Note: the PDK is modified. The flow below ran on ASAP7 with modified .lib files, in which the cells' delays, pin capacitances and power were randomly rescaled. The results are therefore not those of the original ASAP7. The other PDK files (.lef, .gds, wire RC) are unchanged.

### config.mk
export PLATFORM = asap7
export DESIGN_NAME = fetch_queue
export DESIGN_NICKNAME = d
export VERILOG_FILES = /design/src/rtl/fetch_queue.sv
export SDC_FILE = /design/constraint.sdc
export NUM_CORES = 1
export LEC_CHECK = 0
export BC_NLDM_LIB_FILES = /design/modified/asap7sc7p5t_AO_RVT_FF_nldm_211120.lib /design/modified/asap7sc7p5t_INVBUF_RVT_FF_nldm_220122.lib /design/modified/asap7sc7p5t_OA_RVT_FF_nldm_211120.lib /design/modified/asap7sc7p5t_SIMPLE_RVT_FF_nldm_211120.lib /design/modified/asap7sc7p5t_SEQ_RVT_FF_nldm_220123.lib
export BUFFER_PORTS_ARGS = -buffer_cell BUFx4_ASAP7_75t_R
export CAP_MARGIN = 20
export CORE_MARGIN = 1.2
export CORE_UTILIZATION = 59
export CORNER = BC
export DETAILED_ROUTE_END_ITERATION = 6
export PLACE_DENSITY_LB_ADDON = 0.15
export SYNTH_ARGS = -nofsm -noshare
export SYNTH_HDL_FRONTEND = slang
export SYNTH_SLANG_ARGS = --single-unit
### constraint.sdc
# times in ps, capacitances in fF
create_clock -name clk -period 270 [get_ports clk]
set_input_delay 27 -clock clk [delete_from_list [all_inputs] [get_ports clk]]
set_output_delay 27 -clock clk [all_outputs]
set_load 5 [all_outputs]
### src/rtl/fetch_queue.sv
// Instruction fetch queue: buffers DEPTH {pc, instr} pairs between fetch and decode.
// Optional same-cycle empty-queue bypass is enabled by defining FETCH_QUEUE_BYPASS_EN.
module fetch_queue #(
    parameter int DEPTH = 4,
    parameter int PTR_W = 2
) (
    input  logic             clk,
    input  logic             reset,
    input  logic             flush,
    input  logic             in_valid,
    output logic             in_ready,
    input  logic [31:0]      in_pc,
    input  logic [31:0]      in_instr,
    output logic             out_valid,
    input  logic             out_ready,
    output logic [31:0]      out_pc,
    output logic [31:0]      out_instr,
    output logic [PTR_W:0]   count
);

    localparam logic [PTR_W:0]   CNT_FULL = (PTR_W + 1)'(DEPTH);
    localparam logic [PTR_W:0]   CNT_ZERO = (PTR_W + 1)'(0);
    localparam logic [PTR_W:0]   CNT_ONE  = (PTR_W + 1)'(1);
    localparam logic [PTR_W-1:0] PTR_ZERO = PTR_W'(0);
    localparam logic [PTR_W-1:0] PTR_ONE  = PTR_W'(1);

    logic [31:0]      r_pc_mem    [DEPTH];
    logic [31:0]      r_instr_mem [DEPTH];
    logic [PTR_W-1:0] r_wr_ptr;
    logic [PTR_W-1:0] r_rd_ptr;
    logic [PTR_W:0]   r_count;

    logic w_empty;
    logic w_full;
    logic w_bypass;
    logic w_push;
    logic w_pop;
    logic w_wr_en;
    logic w_rd_en;

    assign count = r_count;

    // Handshake decode, head-entry read mux and optional bypass selection.
    always_comb begin
        w_empty  = (r_count == CNT_ZERO);
        w_full   = (r_count == CNT_FULL);
        w_bypass = 1'b0;
`ifdef FETCH_QUEUE_BYPASS_EN
        w_bypass = w_empty & in_valid & ~flush;
`else
        w_bypass = 1'b0;
`endif
        in_ready  = ~w_full;
        out_valid = ~w_empty | w_bypass;
        if (w_bypass) begin
            out_pc    = in_pc;
            out_instr = in_instr;
        end else if (!w_empty) begin
            out_pc    = r_pc_mem[r_rd_ptr];
            out_instr = r_instr_mem[r_rd_ptr];
        end else begin
            out_pc    = 32'h0000_0000;
            out_instr = 32'h0000_0000;
        end
        w_push  = in_valid & in_ready;
        w_pop   = out_valid & out_ready;
        // A bypassed pair consumed by decode never touches storage.
        w_wr_en = w_push & ~(w_bypass & out_ready);
        w_rd_en = w_pop & ~w_empty;
    end

    // Pointer and occupancy state; flush outranks any push or pop.
    always_ff @(posedge clk or negedge reset) begin
        if (!reset) begin
            r_wr_ptr <= PTR_ZERO;
            r_rd_ptr <= PTR_ZERO;
            r_count  <= CNT_ZERO;
        end else if (flush) begin
            r_wr_ptr <= PTR_ZERO;
            r_rd_ptr <= PTR_ZERO;
            r_count  <= CNT_ZERO;
        end else begin
            if (w_wr_en) begin
                r_wr_ptr <= r_wr_ptr + PTR_ONE;
            end else begin
                r_wr_ptr <= r_wr_ptr;
            end
            if (w_rd_en) begin
                r_rd_ptr <= r_rd_ptr + PTR_ONE;
            end else begin
                r_rd_ptr <= r_rd_ptr;
            end
            case ({w_wr_en, w_rd_en})
                2'b10:   r_count <= r_count + CNT_ONE;
                2'b01:   r_count <= r_count - CNT_ONE;
                default: r_count <= r_count;
            endcase
        end
    end

    // Entry storage; contents are don't-care until written.
    always_ff @(posedge clk) begin
        if (w_wr_en && !flush) begin
            r_pc_mem[r_wr_ptr]    <= in_pc;
            r_instr_mem[r_wr_ptr] <= in_instr;
        end
    end

endmodule

### asap7_excerpts/config.mk
# Some lines of asap7/config.mk
# The design's config.mk overrides what is set with ?=.
export DONT_USE_CELLS          = *x1p*_ASAP7* *xp*_ASAP7*
export DONT_USE_CELLS          += SDF* ICG*
export IO_PLACER_H             ?= M4
export IO_PLACER_V             ?= M5
export MIN_ROUTING_LAYER       ?= M2
export MIN_CLK_ROUTING_LAYER   ?= M4
export MAX_ROUTING_LAYER       ?= M7
### asap7_excerpts/tech.lef
# Some lines of asap7/lef/asap7_tech_1x_201209.lef
LAYER M2
  TYPE ROUTING ;
  DIRECTION HORIZONTAL ;
  WIDTH 0.018 ;
  PITCH 0.045 0.036 ;
END M2
LAYER M3
  TYPE ROUTING ;
  DIRECTION VERTICAL ;
  PITCH 0.036 ;
  WIDTH 0.018 ;
END M3
LAYER M4
  TYPE ROUTING ;
  DIRECTION HORIZONTAL ;
  PITCH 0.048 ;
  WIDTH 0.024 ;
END M4
LAYER M5
  TYPE ROUTING ;
  DIRECTION VERTICAL ;
  PITCH 0.048 ;
  WIDTH 0.024 ;
END M5
LAYER M6
  TYPE ROUTING ;
  DIRECTION HORIZONTAL ;
  PITCH 0.064 ;
  WIDTH 0.032 ;
END M6
LAYER M7
  TYPE ROUTING ;
  DIRECTION VERTICAL ;
  PITCH 0.064 ;
  WIDTH 0.032 ;
  TYPE ROUTING ;
  DIRECTION VERTICAL ;
END M7
# Some lines of asap7/lef/asap7sc7p5t_28_R_1x_220121a.lef
SITE asap7sc7p5t
  CLASS CORE ;
  SIZE 0.054 BY 0.270 ;
END asap7sc7p5t
### asap7_excerpts/setRC.tcl
# Some lines of asap7/setRC.tcl
# kohm/um and fF/um, for estimates until the routed wires are extracted.
set_layer_rc -layer M2 -resistance 4.62311E-02 -capacitance 1.84542E-01
set_layer_rc -layer M3 -resistance 3.63251E-02 -capacitance 1.53955E-01
set_layer_rc -layer M4 -resistance 2.03083E-02 -capacitance 1.89434E-01
set_layer_rc -layer M5 -resistance 1.93005E-02 -capacitance 1.71593E-01
set_layer_rc -layer M6 -resistance 1.18619E-02 -capacitance 1.76146E-01
set_layer_rc -layer M7 -resistance 1.25311E-02 -capacitance 1.47030E-01
set_wire_rc -signal -resistance 3.23151E-02 -capacitance 1.73323E-01
set_wire_rc -clock -resistance 5.13971E-02 -capacitance 1.44549E-01
### asap7_excerpts/modified/cells.lib
/* modified .lib: these are not the original PDK's values */
/* Excerpt of the modified library that the flow read. It holds, for a selection of cell families,
   the type with the most instances after synthesis of the first run. Some cells of the worst setup
   path after synthesis of the first run are included. Some of that path's arcs have their delay
   table, with only the index points near the path's slews and loads. Further tables are examples,
   with their first few index points only. All files have the units and conditions of the first.
   Other cells, attributes and tables are omitted. */
/* /design/modified/asap7sc7p5t_AO_RVT_FF_nldm_211120.lib (modified) */
library (asap7sc7p5t_AO_RVT_FF_nldm_211120) {
  delay_model : table_lookup;
  capacitive_load_unit (1,ff);
  leakage_power_unit : "1pW";
  time_unit : "1ps";
  voltage_unit : "1V";
  input_threshold_pct_fall : 50;
  input_threshold_pct_rise : 50;
  nom_voltage : 0.77;
  output_threshold_pct_fall : 50;
  output_threshold_pct_rise : 50;
  slew_lower_threshold_pct_fall : 10;
  slew_lower_threshold_pct_rise : 10;
  slew_upper_threshold_pct_fall : 90;
  slew_upper_threshold_pct_rise : 90;
  lu_table_template (delay_template_7x7_x1) {
    variable_1 : input_net_transition;
    variable_2 : total_output_net_capacitance;
  }
  power_lut_template (power_template_7x7_x1) {
    variable_1 : input_transition_time;
    variable_2 : total_output_net_capacitance;
  }
  cell (AO21x1_ASAP7_75t_R) {
    area : 0.08748;
    leakage_power () {
      value : 40.1874;
    }
    pin (Y) {
      direction : output;
      function : "(A1 * A2) + (B)";
      timing () {
        related_pin : "A1";
        timing_sense : positive_unate;
        timing_type : combinational;
        cell_rise (delay_template_7x7_x1) {
          index_1 ("5, 10");
          index_2 ("0.72, 1.44, 2.88");
          values ( \
            "13.0438, 15.4501, 19.7602", \
            "13.9726, 16.3828, 20.6872" \
          );
        }
      }
      internal_power () {
        related_pin : "B";
        when : "(!A1 * !A2)";
        rise_power (power_template_7x7_x1) {
          index_1 ("5, 10");
          index_2 ("0.72, 1.44, 2.88");
          values ( \
            "0.163178, 0.170854, 0.177512", \
            "0.155342, 0.161659, 0.16855" \
          );
        }
      }
    }
    pin (A1) {
      direction : input;
      capacitance : 0.818411;
      rise_capacitance : 0.818411;
      fall_capacitance : 0.807308;
    }
    pin (A2) {
      direction : input;
      capacitance : 0.837108;
      rise_capacitance : 0.837108;
      fall_capacitance : 0.836881;
    }
    pin (B) {
      direction : input;
      capacitance : 0.837491;
      rise_capacitance : 0.8274;
      fall_capacitance : 0.837491;
    }
  }
}
/* /design/modified/asap7sc7p5t_INVBUF_RVT_FF_nldm_220122.lib (modified) */
library (asap7sc7p5t_INVBUF_RVT_FF_nldm_211120) {
  lu_table_template (delay_template_7x7_x1) {
    variable_1 : input_net_transition;
    variable_2 : total_output_net_capacitance;
  }
  cell (BUFx2_ASAP7_75t_R) {
    area : 0.0729;
    leakage_power () {
      value : 50.4476;
    }
    pin (Y) {
      direction : output;
      function : "A";
      timing () {
        related_pin : "A";
        timing_sense : positive_unate;
        timing_type : combinational;
        cell_fall (delay_template_7x7_x1) {
          index_1 ("10, 20, 40, 80");
          index_2 ("5.76, 11.52, 23.04");
          values ( \
            "28.6026, 38.0408, 56.3649", \
            "32.8689, 42.2498, 60.5638", \
            "39.6867, 49.1908, 67.5282", \
            "49.0877, 58.855, 77.1437" \
          );
        }
      }
    }
    pin (A) {
      direction : input;
      capacitance : 0.611665;
      rise_capacitance : 0.611665;
      fall_capacitance : 0.611308;
    }
  }
  cell (INVx1_ASAP7_75t_R) {
    area : 0.04374;
    leakage_power () {
      value : 12.3942;
    }
    pin (Y) {
      direction : output;
      function : "!A";
      timing () {
        related_pin : "A";
        timing_sense : negative_unate;
        timing_type : combinational;
        cell_fall (delay_template_7x7_x1) {
          index_1 ("10, 20, 40, 80");
          index_2 ("1.44, 2.88");
          values ( \
            "8.25418, 11.8245", \
            "10.5666, 14.9333", \
            "13.5374, 19.4421", \
            "17.186, 24.9818" \
          );
        }
      }
    }
    pin (A) {
      direction : input;
      capacitance : 0.635856;
      rise_capacitance : 0.635821;
      fall_capacitance : 0.635856;
    }
  }
}
/* /design/modified/asap7sc7p5t_OA_RVT_FF_nldm_211120.lib (modified) */
library (asap7sc7p5t_OA_RVT_FF_nldm_211120) {
  lu_table_template (delay_template_7x7_x1) {
    variable_1 : input_net_transition;
    variable_2 : total_output_net_capacitance;
  }
  power_lut_template (power_template_7x7_x1) {
    variable_1 : input_transition_time;
    variable_2 : total_output_net_capacitance;
  }
  cell (OA211x2_ASAP7_75t_R) {
    area : 0.11664;
    leakage_power () {
      value : 42.8493;
    }
    pin (Y) {
      direction : output;
      function : "(A1 * B * C) + (A2 * B * C)";
      internal_power () {
        related_pin : "C";
        when : "(!A1 * A2 * B)";
        rise_power (power_template_7x7_x1) {
          index_1 ("5, 10");
          index_2 ("1.44, 2.88");
          values ( \
            "0.408762, 0.419448", \
            "0.404971, 0.415296" \
          );
        }
      }
    }
    pin (A1) {
      direction : input;
      capacitance : 0.725162;
      rise_capacitance : 0.719096;
      fall_capacitance : 0.725162;
    }
    pin (A2) {
      direction : input;
      capacitance : 0.764361;
      rise_capacitance : 0.76389;
      fall_capacitance : 0.764361;
    }
    pin (B) {
      direction : input;
      capacitance : 0.585603;
      rise_capacitance : 0.585603;
      fall_capacitance : 0.57659;
    }
    pin (C) {
      direction : input;
      capacitance : 0.59933;
      rise_capacitance : 0.59933;
      fall_capacitance : 0.58845;
    }
  }
  cell (OA21x2_ASAP7_75t_R) {
    area : 0.10206;
    pin (Y) {
      direction : output;
      function : "(A1 * B) + (A2 * B)";
      timing () {
        related_pin : "A1";
        timing_sense : positive_unate;
        timing_type : combinational;
        cell_rise (delay_template_7x7_x1) {
          index_1 ("5, 10");
          index_2 ("1.44, 2.88, 5.76, 11.52");
          values ( \
            "14.2021, 16.5, 20.436, 27.5983", \
            "15.5291, 17.8276, 21.7606, 28.9246" \
          );
        }
      }
    }
    pin (A1) {
      direction : input;
      capacitance : 0.828598;
      rise_capacitance : 0.817561;
      fall_capacitance : 0.828598;
    }
    pin (A2) {
      direction : input;
      capacitance : 0.868977;
      rise_capacitance : 0.868977;
      fall_capacitance : 0.868884;
    }
    pin (B) {
      direction : input;
      capacitance : 0.85267;
      rise_capacitance : 0.85267;
      fall_capacitance : 0.843198;
    }
  }
}
/* /design/modified/asap7sc7p5t_SIMPLE_RVT_FF_nldm_211120.lib (modified) */
library (asap7sc7p5t_SIMPLE_RVT_FF_nldm_250407) {
  lu_table_template (delay_template_7x7) {
    variable_1 : input_net_transition;
    variable_2 : total_output_net_capacitance;
  }
  cell (AND3x1_ASAP7_75t_R) {
    area : 0.08748;
    cell_leakage_power : 27.0826;
    leakage_power () {
      value : 27.0826;
    }
    pin (Y) {
      direction : output;
      function : "(A * B * C)";
      timing () {
        related_pin : "A";
        timing_sense : positive_unate;
        timing_type : combinational;
        cell_rise (delay_template_7x7) {
          index_1 ("5, 10");
          index_2 ("0.72, 1.44");
          values ( \
            "14.912, 17.3356", \
            "16.1008, 18.5109" \
          );
        }
      }
    }
    pin (A) {
      direction : input;
      capacitance : 0.646789;
      rise_capacitance : 0.645898;
      fall_capacitance : 0.646789;
    }
    pin (B) {
      direction : input;
      capacitance : 0.606323;
      rise_capacitance : 0.606323;
      fall_capacitance : 0.595263;
    }
    pin (C) {
      direction : input;
      capacitance : 0.638963;
      rise_capacitance : 0.638963;
      fall_capacitance : 0.627143;
    }
  }
  cell (NAND2x1_ASAP7_75t_R) {
    area : 0.08748;
    cell_leakage_power : 29.9393;
    leakage_power () {
      value : 29.9393;
    }
    pin (Y) {
      direction : output;
      function : "(!A) + (!B)";
      timing () {
        related_pin : "A";
        timing_sense : negative_unate;
        timing_type : combinational;
        cell_rise (delay_template_7x7) {
          index_1 ("40, 80");
          index_2 ("0.72, 1.44");
          values ( \
            "21.1104, 25.0529", \
            "28.9627, 34.134" \
          );
        }
      }
    }
    pin (A) {
      direction : input;
      capacitance : 1.26241;
      rise_capacitance : 1.26241;
      fall_capacitance : 1.22301;
    }
    pin (B) {
      direction : input;
      capacitance : 1.26424;
      rise_capacitance : 1.26236;
      fall_capacitance : 1.26424;
    }
  }
  cell (NOR2x1_ASAP7_75t_R) {
    area : 0.08748;
    cell_leakage_power : 22.019;
    leakage_power () {
      value : 22.019;
    }
    pin (Y) {
      direction : output;
      function : "(!A * !B)";
      timing () {
        related_pin : "A";
        timing_sense : negative_unate;
        timing_type : combinational;
        cell_rise (delay_template_7x7) {
          index_1 ("5, 10, 20");
          index_2 ("0.72, 1.44");
          values ( \
            "9.12969, 11.6715", \
            "10.7696, 13.3926", \
            "12.8823, 16.0096" \
          );
        }
      }
    }
    pin (A) {
      direction : input;
      capacitance : 1.1657;
      rise_capacitance : 1.12644;
      fall_capacitance : 1.1657;
    }
    pin (B) {
      direction : input;
      capacitance : 1.18148;
      rise_capacitance : 1.18148;
      fall_capacitance : 1.17939;
    }
  }
  cell (OR3x1_ASAP7_75t_R) {
    area : 0.08748;
    cell_leakage_power : 27.6665;
    leakage_power () {
      value : 27.6665;
    }
    pin (Y) {
      direction : output;
      function : "(A) + (B) + (C)";
      timing () {
        related_pin : "A";
        timing_sense : positive_unate;
        timing_type : combinational;
        cell_rise (delay_template_7x7) {
          index_1 ("5, 10");
          index_2 ("0.72, 1.44, 2.88");
          values ( \
            "9.28654, 11.2215, 14.8482", \
            "10.5947, 12.5321, 16.1658" \
          );
        }
      }
    }
    pin (A) {
      direction : input;
      capacitance : 0.68638;
      rise_capacitance : 0.68638;
      fall_capacitance : 0.68509;
    }
    pin (B) {
      direction : input;
      capacitance : 0.643846;
      rise_capacitance : 0.631533;
      fall_capacitance : 0.643846;
    }
    pin (C) {
      direction : input;
      capacitance : 0.678581;
      rise_capacitance : 0.664821;
      fall_capacitance : 0.678581;
    }
  }
  cell (TIEHIx1_ASAP7_75t_R) {
    area : 0.04374;
    cell_leakage_power : 0.67458;
    leakage_power () {
      value : 0.67458;
    }
    pin (H) {
      direction : output;
      function : "1";
    }
  }
  cell (XNOR2x2_ASAP7_75t_R) {
    area : 0.16038;
    cell_leakage_power : 100.337;
    leakage_power () {
      value : 100.337;
    }
    pin (Y) {
      direction : output;
      function : "(A * B) + (!A * !B)";
      timing () {
        related_pin : "A";
        timing_sense : non_unate;
        timing_type : combinational;
        cell_rise (delay_template_7x7) {
          index_1 ("5, 10, 20");
          index_2 ("1.44, 2.88");
          values ( \
            "33.1765, 36.8043", \
            "35.0251, 38.6616", \
            "38.2606, 41.8925" \
          );
        }
      }
    }
    pin (A) {
      direction : input;
      capacitance : 1.11471;
      rise_capacitance : 1.1081;
      fall_capacitance : 1.11471;
    }
    pin (B) {
      direction : input;
      capacitance : 1.04477;
      rise_capacitance : 1.04477;
      fall_capacitance : 0.945764;
    }
  }
}
/* /design/modified/asap7sc7p5t_SEQ_RVT_FF_nldm_220123.lib (modified) */
library (asap7sc7p5t_SEQ_RVT_FF_nldm_220123) {
  lu_table_template (delay_template_7x7) {
    variable_1 : input_net_transition;
    variable_2 : total_output_net_capacitance;
  }
  power_lut_template (passive_power_template_7x1) {
    variable_1 : input_transition_time;
  }
  cell (DFFASRHQNx1_ASAP7_75t_R) {
    area : 0.37908;
    pin (QN) {
      direction : output;
      function : "IQN";
      timing () {
        related_pin : "CLK";
        timing_sense : non_unate;
        timing_type : rising_edge;
        cell_rise (delay_template_7x7) {
          index_1 ("5, 10, 20");
          index_2 ("0.72, 1.44, 2.88");
          values ( \
            "35.0967, 38.452, 43.9901", \
            "36.5361, 39.9009, 45.4417", \
            "39.1085, 42.4737, 48.014" \
          );
        }
      }
    }
    pin (CLK) {
      direction : input;
      capacitance : 0.664161;
      rise_capacitance : 0.664161;
      fall_capacitance : 0.663905;
    }
    pin (D) {
      direction : input;
      capacitance : 0.822926;
      rise_capacitance : 0.822926;
      fall_capacitance : 0.819075;
    }
    pin (RESETN) {
      direction : input;
      capacitance : 1.05984;
      rise_capacitance : 1.05984;
      fall_capacitance : 1.0564;
    }
    pin (SETN) {
      direction : input;
      capacitance : 1.53709;
      rise_capacitance : 1.53399;
      fall_capacitance : 1.53709;
    }
    ff (IQN,IQNN) {
      clear : "!SETN";
      clocked_on : "CLK";
      next_state : "!D";
      preset : "!RESETN";
    }
  }
  cell (DFFHQNx1_ASAP7_75t_R) {
    area : 0.2916;
    leakage_power () {
      value : 63.2932;
    }
    pin (QN) {
      direction : output;
      function : "IQN";
    }
    pin (CLK) {
      direction : input;
      capacitance : 0.689053;
      rise_capacitance : 0.683033;
      fall_capacitance : 0.689053;
      internal_power () {
        when : "(!D * !QN)";
        fall_power (passive_power_template_7x1) {
          index_1 ("5, 10");
          values ( \
            "1.1606, 1.15123" \
          );
        }
      }
    }
    pin (D) {
      direction : input;
      capacitance : 0.820182;
      rise_capacitance : 0.820182;
      fall_capacitance : 0.817418;
    }
    ff (IQN,IQNN) {
      clocked_on : "CLK";
      next_state : "!D";
    }
  }
}
The following results are with the modified .lib, not the original.
; Word-level counts from Yosys, hierarchy flattened
; Memory sizes are Yosys's and may differ from the RTL's.
; Index checks and enable logic that the tools add are counted.
[totals]
register_bits = 7
mem_bits_rw = 256
wordCells = 33
memories = 2
[classes]
add_sub_neg = 4
eq_ne = 3
n_mux = 10
bitwise = 5
reduce_logical = 6
[mem_list]
columns = memory, depth, width, rd, rd_ports_with_merged_regs, wr, line
row1 = r_instr_mem, 4, 32, 1, 0, 1, 28  ; logic [31:0] r_instr_mem [DEPTH];
row2 = r_pc_mem, 4, 32, 1, 0, 1, 27  ; logic [31:0] r_pc_mem [DEPTH];
[ops]
columns = cell, n
row1 = 32-bit 2-to-1 mux, 2
row2 = 2-bit 2-to-1 mux, 4
row3 = 3-bit case mux with 2 select lines, 1
row4 = "2-bit by 1-bit adder with 2-bit output, second input constant", 2
row5 = 2-bit nonzero test, 2
row6 = "3-bit by 1-bit adder with 3-bit output, second input constant", 1
row7 = 1-bit AND, 3
row8 = "3-bit == test, second input constant", 1
row9 = 3-bit logical NOT, 1
row10 = 3-bit 2-to-1 mux, 1
row11 = 3-bit nonzero test, 1
row12 = "3-bit by 1-bit subtractor with 3-bit output, second input constant", 1
row13 = "2-bit by 1-bit == test with 1-bit output, second input constant", 1
row14 = "2-bit == test, second input constant", 1
row15 = 1-bit 2-to-1 mux, 2
row16 = 1-bit NOT, 2
row17 = 1-bit logical AND, 1
row18 = 1-bit logical NOT, 1

; Longest topological paths before layout
; Gate-level depths: netlist of the first run.
[depth]
depth_word = 7
mapped_depth = 7
ltp_nobuf = 4

; Worst setup path before layout of the first run
; OpenSTA, ideal clock, no wires.
[synth_timing]
path_kind = register to output
startpoint = register r_rd_ptr[0]
endpoint = output port out_instr[22]
t_arrival_ps = 191.0
t_required_ps = 243.0
path_slack_ps = 52.0
stages_incl_launch_ff = 7
path_cell_list = DFFASRHQNx1 INVx1 BUFx2 BUFx2 NAND2x1 OA211x2 OA21x2
[synth_via]
elab_chain_len = 2
[synth_lines]
columns = item, line
row1 = from (decl), 30  ; logic [PTR_W-1:0] r_rd_ptr;
row2 = from (signal assigned), 89  ; r_rd_ptr <= r_rd_ptr + PTR_ONE;
row3 = from (signal assigned), 91  ; r_rd_ptr <= r_rd_ptr;
row4 = memory read 4 x 32 bit, n/a
row5 = 32-bit 2-to-1 mux, 58  ; end else if (!w_empty) begin
row6 = to (decl), 17  ; output logic [31:0] out_instr,
; No other way between the ends.

; Worst setup path in the final report of the first run
[layout_timing]
startpoint = register r_rd_ptr[0]
endpoint = output port out_instr[23]
; The elaborated chain is that of the path after synthesis.

; Cells and area after synthesis of the first run, for the excerpt's cell types
[synth_cell_usage]
columns = lib_cell, n, area_um2
row1 = DFFHQNx1, 256, 74.650
row2 = AO21x1, 135, 11.810
row3 = INVx1, 135, 5.905
row4 = NAND2x1, 132, 11.547
row5 = OA211x2, 131, 15.280
row6 = OA21x2, 131, 13.370
row7 = BUFx2, 74, 5.395
row8 = OR3x1, 67, 5.861
row9 = AND3x1, 66, 5.774
row10 = NOR2x1, 65, 5.686
row11 = DFFASRHQNx1, 7, 2.654
row12 = XNOR2x2, 3, 0.481
row13 = TIEHIx1, 1, 0.044
row14 = other types (16), 192, 23.897
row15 = all cells, 1395, 182.352

; Slew, load and delay along the worst setup path after synthesis of the first run
; OpenSTA, ideal clock, no wires.
[synth_launch]
path_kind = register to output
launch_clk_at_ps = 0.0
[synth_arcs]
columns = lib_cell, pins, edges, input_slew_ps, output_load_fF, arc_delay_ps
row1 = DFFASRHQNx1, CLK -> QN, rise -> rise, 0.0, 1.86, 38.6
row2 = INVx1, A -> Y, rise -> fall, 20.0, 2.45, 13.6
row3 = BUFx2, A -> Y, fall -> fall, 17.0, 6.15, 32.2
row4 = BUFx2, A -> Y, fall -> fall, 24.9, 12.23, 45.1
row5 = NAND2x1, A -> Y, fall -> rise, 45.0, 0.59, 21.3
row6 = OA211x2, B -> Y, rise -> rise, 21.8, 0.82, 20.0
row7 = OA21x2, A1 -> Y, rise -> rise, 8.0, 5.00, 20.2
[synth_capture]
t_arrival_ps = 191.0
t_required_ps = 243.0
path_slack_ps = 52.0

The following results are with the modified .lib, not the original.
==> impl_results.html, run 1 <==
<table>
<tr><th>Metric</th><th>Value</th></tr>
<tr><th colspan="2">STA</th></tr>
<tr><td>Final period util</td><td>1.23</td></tr>
<tr><td>Worst hold margin</td><td>5.36 ps</td></tr>
<tr><td>Slew headroom</td><td>0.627</td></tr>
<tr><td>Final critical delay including setup and external delays</td><td>333 ps</td></tr>
<tr><td>Clock Skews</td><td>7.25 ps</td></tr>
<tr><td>Final setup fails</td><td>65</td></tr>
<tr><td>Final worst setup slack</td><td>-63.3 ps</td></tr>
<tr><td>Final Hold Fails</td><td>0</td></tr>
<tr><td>Slew at the pin with the worst max-slew slack</td><td>119 ps</td></tr>
<tr><td>Highest clock rate</td><td>3000 MHz</td></tr>
<tr><td>RSZ-0062 raised after global routing</td><td>yes</td></tr>
<tr><td>Setup TNS</td><td>-3734 ps</td></tr>
<tr><td>Number of pins exceeding their max-slew limit in the final report</td><td>0</td></tr>
<tr><th colspan="2">Power</th></tr>
<tr><td>Power share of the sequential group</td><td>0.470</td></tr>
<tr><td>Leakage power figure</td><td>71.1 nW</td></tr>
<tr><td>Gate power share</td><td>0.297</td></tr>
<tr><td>Power density cells</td><td>36900 nW/um^2</td></tr>
<tr><td>Switching power of the nets</td><td>1.81 mW</td></tr>
<tr><td>Switching fraction of total power</td><td>0.217</td></tr>
<tr><td>Internal power summed over all cells</td><td>6.53 mW</td></tr>
<tr><td>Worst vdd rail ir drop</td><td>9.28 mV</td></tr>
<tr><td>Clk pwr share</td><td>0.233</td></tr>
<tr><th colspan="2">Hold path</th></tr>
<tr><td>Hold Crit Endpoint</td><td>r_rd_ptr[0]</td></tr>
<tr><td>Hold Crit Start</td><td>out_ready</td></tr>
<tr><td>Hold Crit Class</td><td>input port to flop</td></tr>
<tr><td>Number of stages on the worst hold path</td><td>5</td></tr>
<tr><th colspan="2">Placement</th></tr>
<tr><td>Total placed instance area</td><td>193 sq um</td></tr>
<tr><td>Weighted congestion at the end of routability-driven global placement</td><td>0.527</td></tr>
<tr><td>Pre-CTS setup slack</td><td>10.4 ps</td></tr>
<tr><td>Count of buffers inserted at the top-level ports</td><td>137</td></tr>
<tr><td>Half-perimeter wire length after placement</td><td>2.29 mm</td></tr>
<tr><th colspan="2">Layout</th></tr>
<tr><td>Area added between synthesis and finish</td><td>24.0%</td></tr>
<tr><td>Ant. Diodes</td><td>0</td></tr>
<tr><td>Share of cells above drive strength 1</td><td>0.487</td></tr>
<tr><td>Leading cell type in the layout, fill and taps excluded</td><td>DFFHQNx1_ASAP7_75t_R</td></tr>
<tr><td>Commonest cells after routing, fill and taps aside</td><td>DFFHQNx1_ASAP7_75t_R (256), BUFx2_ASAP7_75t_R (210), AO21x1_ASAP7_75t_R (135), INVx1_ASAP7_75t_R (132)</td></tr>
<tr><td>Final Core Density</td><td>0.748</td></tr>
<tr><td>Filler cell count in the final layout</td><td>1469</td></tr>
<tr><td>Count of nets after finishing</td><td>1795</td></tr>
<tr><td>Final instance area</td><td>226 sq um</td></tr>
<tr><th colspan="2">CTS</th></tr>
<tr><td>Clk slew on worst S/H paths</td><td>17 ps</td></tr>
<tr><td>Clock root cell</td><td>BUFx4_ASAP7_75t_R</td></tr>
<tr><td>Clock tree sinks</td><td>263</td></tr>
<tr><td>Max Root-Sink Buffers</td><td>3</td></tr>
<tr><td>Number of buffers added by the clock tree synthesis step</td><td>35</td></tr>
<tr><td>Depth of the CTS H-tree</td><td>2</td></tr>
<tr><td>TritonCTS clock tree</td><td>built</td></tr>
<tr><td>Clock latency on the worst-skew pair</td><td>99 ps</td></tr>
<tr><th colspan="2">Yosys</th></tr>
<tr><td>Library cells used by synthesis</td><td>29</td></tr>
<tr><td>Mean instance size in the synthesized netlist</td><td>0.131 sq um</td></tr>
<tr><td>Sequential fraction of the synthesis area</td><td>0.424</td></tr>
<tr><td>Flops &amp; latches, synth</td><td>263</td></tr>
<tr><td>Warnings, synthesis</td><td>1</td></tr>
<tr><td>Synthesized instance count</td><td>1395</td></tr>
<tr><td>Post-Syn Area</td><td>182 sq um</td></tr>
<tr><th colspan="2">Global routing</th></tr>
<tr><td>Global-route total usage across every layer</td><td>0.128</td></tr>
<tr><td>Largest net degree at the start of global routing</td><td>66</td></tr>
<tr><td>Global-route wire length before repair</td><td>6.79 mm</td></tr>
<tr><td>Overall overflow remaining after global route</td><td>0</td></tr>
<tr><td>Vias in the first global route</td><td>13100</td></tr>
<tr><th colspan="2">Detailed routing</th></tr>
<tr><td>Remaining antenna violation count</td><td>0</td></tr>
<tr><td>Wirelength, routed</td><td>4.32 mm</td></tr>
<tr><td>Wirelength per Cell</td><td>2.31 microns</td></tr>
<tr><td>DR iter-0 viols</td><td>276</td></tr>
<tr><td># DRC</td><td>0</td></tr>
<tr><td>Sum of M4 wire segment lengths after detailed routing</td><td>481 microns</td></tr>
<tr><td>Routed M2 length</td><td>1.52 mm</td></tr>
<tr><td>Routed M3 length</td><td>2.16 mm</td></tr>
<tr><td>Average via count per standard cell</td><td>7.53</td></tr>
<tr><td>Pre-antenna DRT Iters</td><td>4</td></tr>
<tr><td>Via Count</td><td>14100</td></tr>
<tr><th colspan="2">Setup path</th></tr>
<tr><td>R2R depth</td><td>7</td></tr>
<tr><td>Cell breakdown of the critical path</td><td>BUFx6f -&gt; BUFx24 -&gt; NAND2x1 -&gt; OA211x2 -&gt; OA21x2 -&gt; BUFx4</td></tr>
<tr><td>Gate family responsible for the most delay along the worst path</td><td>buffers and inverters</td></tr>
<tr><td>Maximum fanout encountered on the critical timing path</td><td>16</td></tr>
<tr><td>Kind of critical path</td><td>flop to primary output</td></tr>
<tr><td>Req. time, crit path</td><td>243 ps</td></tr>
<tr><td>Type of destination of the critical path</td><td>primary output</td></tr>
<tr><td>Combined buffer and inverter count along the critical path</td><td>3</td></tr>
<tr><td>Beginning of the worst register-to-register path</td><td>count[1]</td></tr>
<tr><td>CP max stage cell</td><td>DFFASRHQNx1_ASAP7_75t_R</td></tr>
<tr><td>Reg-to-reg setup timing slack</td><td>4 ps</td></tr>
<tr><td>Worst setup SP type</td><td>flop</td></tr>
<tr><td>Data arrival time of the worst path</td><td>306 ps</td></tr>
<tr><td>Max stage delay on crit path</td><td>42 ps</td></tr>
<tr><td>End of the worst register-to-register path</td><td>count[0]</td></tr>
<tr><th colspan="2">Floorplanning</th></tr>
<tr><td>Number of rows in the core area</td><td>64</td></tr>
<tr><td>Die Span Y</td><td>20.0 microns</td></tr>
<tr><td>Die Area</td><td>399 sq um</td></tr>
<tr><td>Initial Utilization</td><td>0.603</td></tr>
<tr><td>IO Pins</td><td>138</td></tr>
<tr><td>Core area</td><td>302 sq um</td></tr>
<tr><td>Die W</td><td>20.0 microns</td></tr>
<tr><th colspan="2">Run status</th></tr>
<tr><td>Result of the run</td><td>complete, but fails checks</td></tr>
<tr><td>Violations in the final reports</td><td>negative setup slack</td></tr>
<tr><th colspan="2">Job</th></tr>
<tr><td>Max-cap check violation count</td><td>0</td></tr>
</table>
cell families (layout without fill, tap and decap cells):
| group | Yosys count | count (layout) | synth area share |
|---|---|---|---|
| compound gates | 523 | 523 | 0.298 |
| xor+xnor | 3 | 3 | 0.00264 |
| buf+inv | 261 | 598 | 0.108 |
| flops | 263 | 263 | 0.424 |
| other cells | 1 | 7 | 0.000240 |
| simple gates | 344 | 344 | 0.168 |
cell usage after synthesis, drive strengths merged:
library cell	n	area, sq um
OA211	131	15.3
OR2	1	0.0875
INV	135	5.90
OAI21	1	0.117
AND2	6	0.583
TIEHI	1	0.0437
NOR2	66	5.83
AO21	194	17.8
DFFHQN	256	74.6
NAND2	134	11.8
AND3	66	5.77
DFFASRHQN	7	2.65
XNOR2	3	0.481
BUF	126	13.8
AOI21	66	7.70
OR3	67	5.86
NAND3	1	0.160
NOR3	2	0.321
AND4	1	0.102
OA21	131	13.4
worst max-delay path by stage:
stage | cells past startpoint | from | endpoint | slack [ps]
floorplan | 6 | r_rd_ptr[0] | out_instr[22] | 52
global placement | 5 | r_rd_ptr[0] | out_pc[7] | 11
detailed placement | 5 | r_rd_ptr[0] | out_pc[4] | 10
CTS | 7 | r_rd_ptr[0] | out_pc[5] | -61
global route | 7 | r_rd_ptr[0] | out_instr[23] | -74
finish | 6 | r_rd_ptr[0] | out_instr[23] | -63
power by group through the flow:
stage               combinational, mW  clock, mW  sequential [mW]
floorplan                        1.82          0             3.96
global placement                 2.10          0             3.98
detailed placement               2.11          0             3.98
CTS                              2.45       1.94             3.91
global route                     2.55       1.99             3.94
finish                           2.48       1.94             3.92
stage by stage:
step           total power, mW  cells
2_1_floorplan             5.78   1401
3_3_place_gp              6.07   1582
3_5_place_dp              6.09   1582
4_1_cts                   8.30   1867
5_1_grt                   8.48   1866
6_report                  8.34   1866
layer usage:
metal  share of wire  vias up  track usage
M1                 -     5379            -
M2              0.35     7562        0.293
M3              0.50      967        0.270
M4              0.11      142       0.0253
M5             0.035        3       0.0311
M6           0.00023        0            0
M7                 0        -            0
tightest hold or removal path, stage by stage:
cell and delay, ps:
BUFx2_ASAP7_75t_R 15, BUFx4_ASAP7_75t_R 28, AOI21x1_ASAP7_75t_R 11, NOR3x1_ASAP7_75t_R 14
BUFx2_ASAP7_75t_R 20
state kept, by name (all words and copies together) (netlist names):
signal       count
count            3
r_rd_ptr         2
r_pc_mem       128
r_wr_ptr         2
r_instr_mem    128
cell type report:
type / instances / area, sq um / share of cell area
multi-input combinational: 870 / 88.0 / 0.389
sequential: 263 / 77.3 / 0.342
timing repair buffer: 412 / 43.2 / 0.191
clock buffer: 49 / 7.39 / 0.0327
inverter: 135 / 6.02 / 0.0266
tap: 128 / 3.73 / 0.0165
tie: 7 / 0.306 / 0.00135
timing repair inverter: 2 / 0.146 / 0.000645
timing repair:
item | CTS | global route
pin swaps | 55 | 16
hold buffers | 207 | 0
gates cloned | 16 | 0
resized for setup | 169 | 20
setup endpoints to repair | 66 | 207
hold endpoints to repair | 270 | 0
setup buffers | 13 | 1
(Power assumes the default switching activity.)
==> run 2: changes to the inputs <==
==> constraint.sdc (replaced) <==
# times in ps, capacitances in fF
create_clock -name clk -period 360 [get_ports clk]
set_input_delay 36 -clock clk [delete_from_list [all_inputs] [get_ports clk]]
set_output_delay 36 -clock clk [all_outputs]
set_load 5 [all_outputs]
The following results are with the modified .lib, not the original.
==> impl_results.html, run 2 (synthesis results as in run 1) <==
<table>
<tr><th>Metric</th><th>Value</th></tr>
<tr><th colspan="2">Setup path</th></tr>
<tr><td>CP max stage cell</td><td>DFFASRHQNx1_ASAP7_75t_R</td></tr>
<tr><td>Max stage delay on crit path</td><td>55 ps (+13 ps)</td></tr>
<tr><td>Maximum fanout encountered on the critical timing path</td><td>64 (+48)</td></tr>
<tr><td>Gate family responsible for the most delay along the worst path</td><td>buffers and inverters</td></tr>
<tr><td>Reg-to-reg setup timing slack</td><td>68 ps (+63 ps)</td></tr>
<tr><td>Type of destination of the critical path</td><td>primary output</td></tr>
<tr><td>Combined buffer and inverter count along the critical path</td><td>2 (-1)</td></tr>
<tr><td>Beginning of the worst register-to-register path</td><td>count[0]</td></tr>
<tr><td>R2R depth</td><td>5 (-2)</td></tr>
<tr><td>Kind of critical path</td><td>flop to primary output</td></tr>
<tr><td>Worst setup SP type</td><td>flop</td></tr>
<tr><td>Cell breakdown of the critical path</td><td>BUFx24 -&gt; NAND2x1 -&gt; OA211x2 -&gt; OA21x2 -&gt; BUFx4</td></tr>
<tr><td>Req. time, crit path</td><td>324 ps (+81 ps)</td></tr>
<tr><td>Data arrival time of the worst path</td><td>329 ps (+23 ps)</td></tr>
<tr><td>End of the worst register-to-register path</td><td>count[0]</td></tr>
<tr><th colspan="2">Global routing</th></tr>
<tr><td>Largest net degree at the start of global routing</td><td>66 (unchanged)</td></tr>
<tr><td>Global-route total usage across every layer</td><td>0.119 (-0.00883)</td></tr>
<tr><td>Overall overflow remaining after global route</td><td>0 (unchanged)</td></tr>
<tr><td>Global-route wire length before repair</td><td>6.37 mm (-6.1%)</td></tr>
<tr><td>Vias in the first global route</td><td>12700 (-3.6%)</td></tr>
<tr><th colspan="2">Detailed routing</th></tr>
<tr><td>Pre-antenna DRT Iters</td><td>4 (unchanged)</td></tr>
<tr><td>Routed M3 length</td><td>2.04 mm (-5.6%)</td></tr>
<tr><td>DR iter-0 viols</td><td>266 (-3.6%)</td></tr>
<tr><td>Wirelength per Cell</td><td>2.24 microns (-3.3%)</td></tr>
<tr><td>Remaining antenna violation count</td><td>0 (unchanged)</td></tr>
<tr><td>Average via count per standard cell</td><td>7.56 (+0.45%)</td></tr>
<tr><td>Routed M2 length</td><td>1.49 mm (-2.0%)</td></tr>
<tr><td>Wirelength, routed</td><td>4.12 mm (-4.6%)</td></tr>
<tr><td># DRC</td><td>0 (unchanged)</td></tr>
<tr><td>Sum of M4 wire segment lengths after detailed routing</td><td>475 microns (-1.2%)</td></tr>
<tr><td>Via Count</td><td>13900 (-0.85%)</td></tr>
<tr><th colspan="2">STA</th></tr>
<tr><td>Slew at the pin with the worst max-slew slack</td><td>306 ps (+187 ps)</td></tr>
<tr><td>Number of pins exceeding their max-slew limit in the final report</td><td>0 (unchanged)</td></tr>
<tr><td>Worst hold margin</td><td>3.72 ps (-1.64 ps)</td></tr>
<tr><td>Clock Skews</td><td>6.22 ps (-1.03 ps)</td></tr>
<tr><td>Final Hold Fails</td><td>0 (unchanged)</td></tr>
<tr><td>Highest clock rate</td><td>2740 MHz</td></tr>
<tr><td>RSZ-0062 raised after global routing</td><td>yes</td></tr>
<tr><td>Final critical delay including setup and external delays</td><td>365 ps</td></tr>
<tr><td>Final period util</td><td>1.01</td></tr>
<tr><td>Slew headroom</td><td>0.0437 (-0.584)</td></tr>
<tr><td>Final worst setup slack</td><td>-4.90 ps (+58.4 ps)</td></tr>
<tr><td>Final setup fails</td><td>24 (-63%)</td></tr>
<tr><th colspan="2">CTS</th></tr>
<tr><td>Depth of the CTS H-tree</td><td>2 (unchanged)</td></tr>
<tr><td>Clk slew on worst S/H paths</td><td>18 ps (about the same)</td></tr>
<tr><td>Clock latency on the worst-skew pair</td><td>99 ps (about the same)</td></tr>
<tr><td>Number of buffers added by the clock tree synthesis step</td><td>35 (unchanged)</td></tr>
<tr><td>TritonCTS clock tree</td><td>built</td></tr>
<tr><td>Clock root cell</td><td>BUFx4_ASAP7_75t_R</td></tr>
<tr><td>Max Root-Sink Buffers</td><td>3 (unchanged)</td></tr>
<tr><td>Clock tree sinks</td><td>263 (unchanged)</td></tr>
<tr><th colspan="2">Layout</th></tr>
<tr><td>Number of cells in the finished layout apart from fillers</td><td>1842 (-1.3%)</td></tr>
<tr><td>Area taken by flip-flops and latches</td><td>77.3 sq um (unchanged)</td></tr>
<tr><td>Share of cells above drive strength 1</td><td>0.464 (-0.0229)</td></tr>
<tr><td>Commonest cells after routing, fill and taps aside</td><td>DFFHQNx1_ASAP7_75t_R (256), BUFx2_ASAP7_75t_R (204), AO21x1_ASAP7_75t_R (135), INVx1_ASAP7_75t_R (133)</td></tr>
<tr><td>Leading cell type in the layout, fill and taps excluded</td><td>DFFHQNx1_ASAP7_75t_R</td></tr>
<tr><td>Count of nets after finishing</td><td>1765 (-1.7%)</td></tr>
<tr><td>Ant. Diodes</td><td>0 (unchanged)</td></tr>
<tr><td>Area used by multi-input combinational logic</td><td>86.5 sq um (-1.7%)</td></tr>
<tr><td>Filler cell count in the final layout</td><td>1547 (+5.3%)</td></tr>
<tr><td>Area added between synthesis and finish</td><td>19.2%</td></tr>
<tr><th colspan="2">Floorplanning</th></tr>
<tr><td>Die W</td><td>20.0 microns (unchanged)</td></tr>
<tr><td>Initial Utilization</td><td>0.603 (unchanged)</td></tr>
<tr><td>Die Area</td><td>399 sq um (unchanged)</td></tr>
<tr><td>Number of rows in the core area</td><td>64 (unchanged)</td></tr>
<tr><td>IO Pins</td><td>138 (unchanged)</td></tr>
<tr><td>Die Span Y</td><td>20.0 microns (unchanged)</td></tr>
<tr><td>Core area</td><td>302 sq um (unchanged)</td></tr>
<tr><th colspan="2">Power</th></tr>
<tr><td>Worst vdd rail ir drop</td><td>7.42 mV (-20%)</td></tr>
<tr><td>Power density cells</td><td>28700 nW/um^2 (-22%)</td></tr>
<tr><td>Power after layout</td><td>6.23 mW (-25%)</td></tr>
<tr><td>Leakage power figure</td><td>63.8 nW (-10%)</td></tr>
<tr><th colspan="2">Hold path</th></tr>
<tr><td>Hold Crit Endpoint</td><td>r_pc_mem[0][22]</td></tr>
<tr><td>Hold Crit Start</td><td>in_pc[22]</td></tr>
<tr><td>Hold Crit Class</td><td>input port to flop</td></tr>
<tr><td>Number of stages on the worst hold path</td><td>4 (-1)</td></tr>
<tr><th colspan="2">Run status</th></tr>
<tr><td>Result of the run</td><td>complete, but fails checks</td></tr>
<tr><td>Violations in the final reports</td><td>negative setup slack</td></tr>
<tr><th colspan="2">Job</th></tr>
<tr><td>Max-cap check violation count</td><td>0 (unchanged)</td></tr>
<tr><th colspan="2">Placement</th></tr>
<tr><td>Pre-CTS setup slack</td><td>74.4 ps (+64.0 ps)</td></tr>
<tr><td>Weighted congestion at the end of routability-driven global placement</td><td>0.516 (-2.2%)</td></tr>
<tr><td>Count of buffers inserted at the top-level ports</td><td>137 (unchanged)</td></tr>
<tr><td>Cell total after placement</td><td>1570 (-0.76%)</td></tr>
<tr><td>Half-perimeter wire length after placement</td><td>2.17 mm (-5.2%)</td></tr>
</table>
==> run 2: final cells by class <==
| class | count | area share |
|---|---|---|
| clock buffer | 55 | 0.0368 |
| multi-input combinational | 870 | 0.398 |
| timing repair inverter | 2 | 0.000805 |
| timing repair buffer | 382 | 0.162 |
| tie | 7 | 0.00141 |
| tap | 128 | 0.0172 |
| inverter | 135 | 0.0278 |
| sequential | 263 | 0.356 |
==> run 2: through the flow <==
stage | setup TNS [ps] | util | area [sq um]
2_1_floorplan | 0 | - | 183
4_1_cts | -15.4 | 0.704 | 213
3_5_place_dp | 0 | 0.630 | 190
6_report | -59.4 | 0.719 | 217
3_3_place_gp | 0 | 0.630 | 190
5_1_grt | -299 | 0.719 | 217
==> run 2: worst register-to-register path: stages, from the launching register on <==
cell and delay, ps:
DFFASRHQNx1_ASAP7_75t_R 68, NAND2x2_ASAP7_75t_R 24, OAI21x1_ASAP7_75t_R 18, BUFx3_ASAP7_75t_R 91, XNOR2x2_ASAP7_75t_R 65, AND2x2_ASAP7_75t_R 16
==> run 2: per-layer routing <==
layer,GRT usage,part of all wire
M2,0.275,0.36
M5,0.0258,0.028
M4,0.0258,0.12
M6,0,0
M3,0.251,0.49
M7,0,0
==> run 2: how the worst max path moves through the flow <==
stage	startpoint	to	slack (ps)	cells after the start
3_5_place_dp	count[0]	count[0]	74	5
6_report	r_rd_ptr[0]	out_instr[31]	-5	5
5_1_grt	r_rd_ptr[0]	out_instr[22]	-15	5
3_3_place_gp	count[0]	count[0]	75	5
2_1_floorplan	r_rd_ptr[0]	out_instr[22]	133	6
4_1_cts	r_rd_ptr[0]	out_instr[30]	-2	5
==> run 2: repair_timing <==
action	CTS	global route
setup buffers	4	2
pin swaps	1	4
hold buffers	180	23
cloned	4	4
gates resized for setup	5	53
hold endpoints to repair	270	33
endpoints found under the setup margin	65	64
==> run 2: power breakdown <==
group          switching, mW  internal, mW  total [mW]
Combinational          0.638          1.13        1.76
Clock                  0.476          1.06        1.54
Sequential             0.224          2.70        2.93
Total                   1.34          4.89        6.23
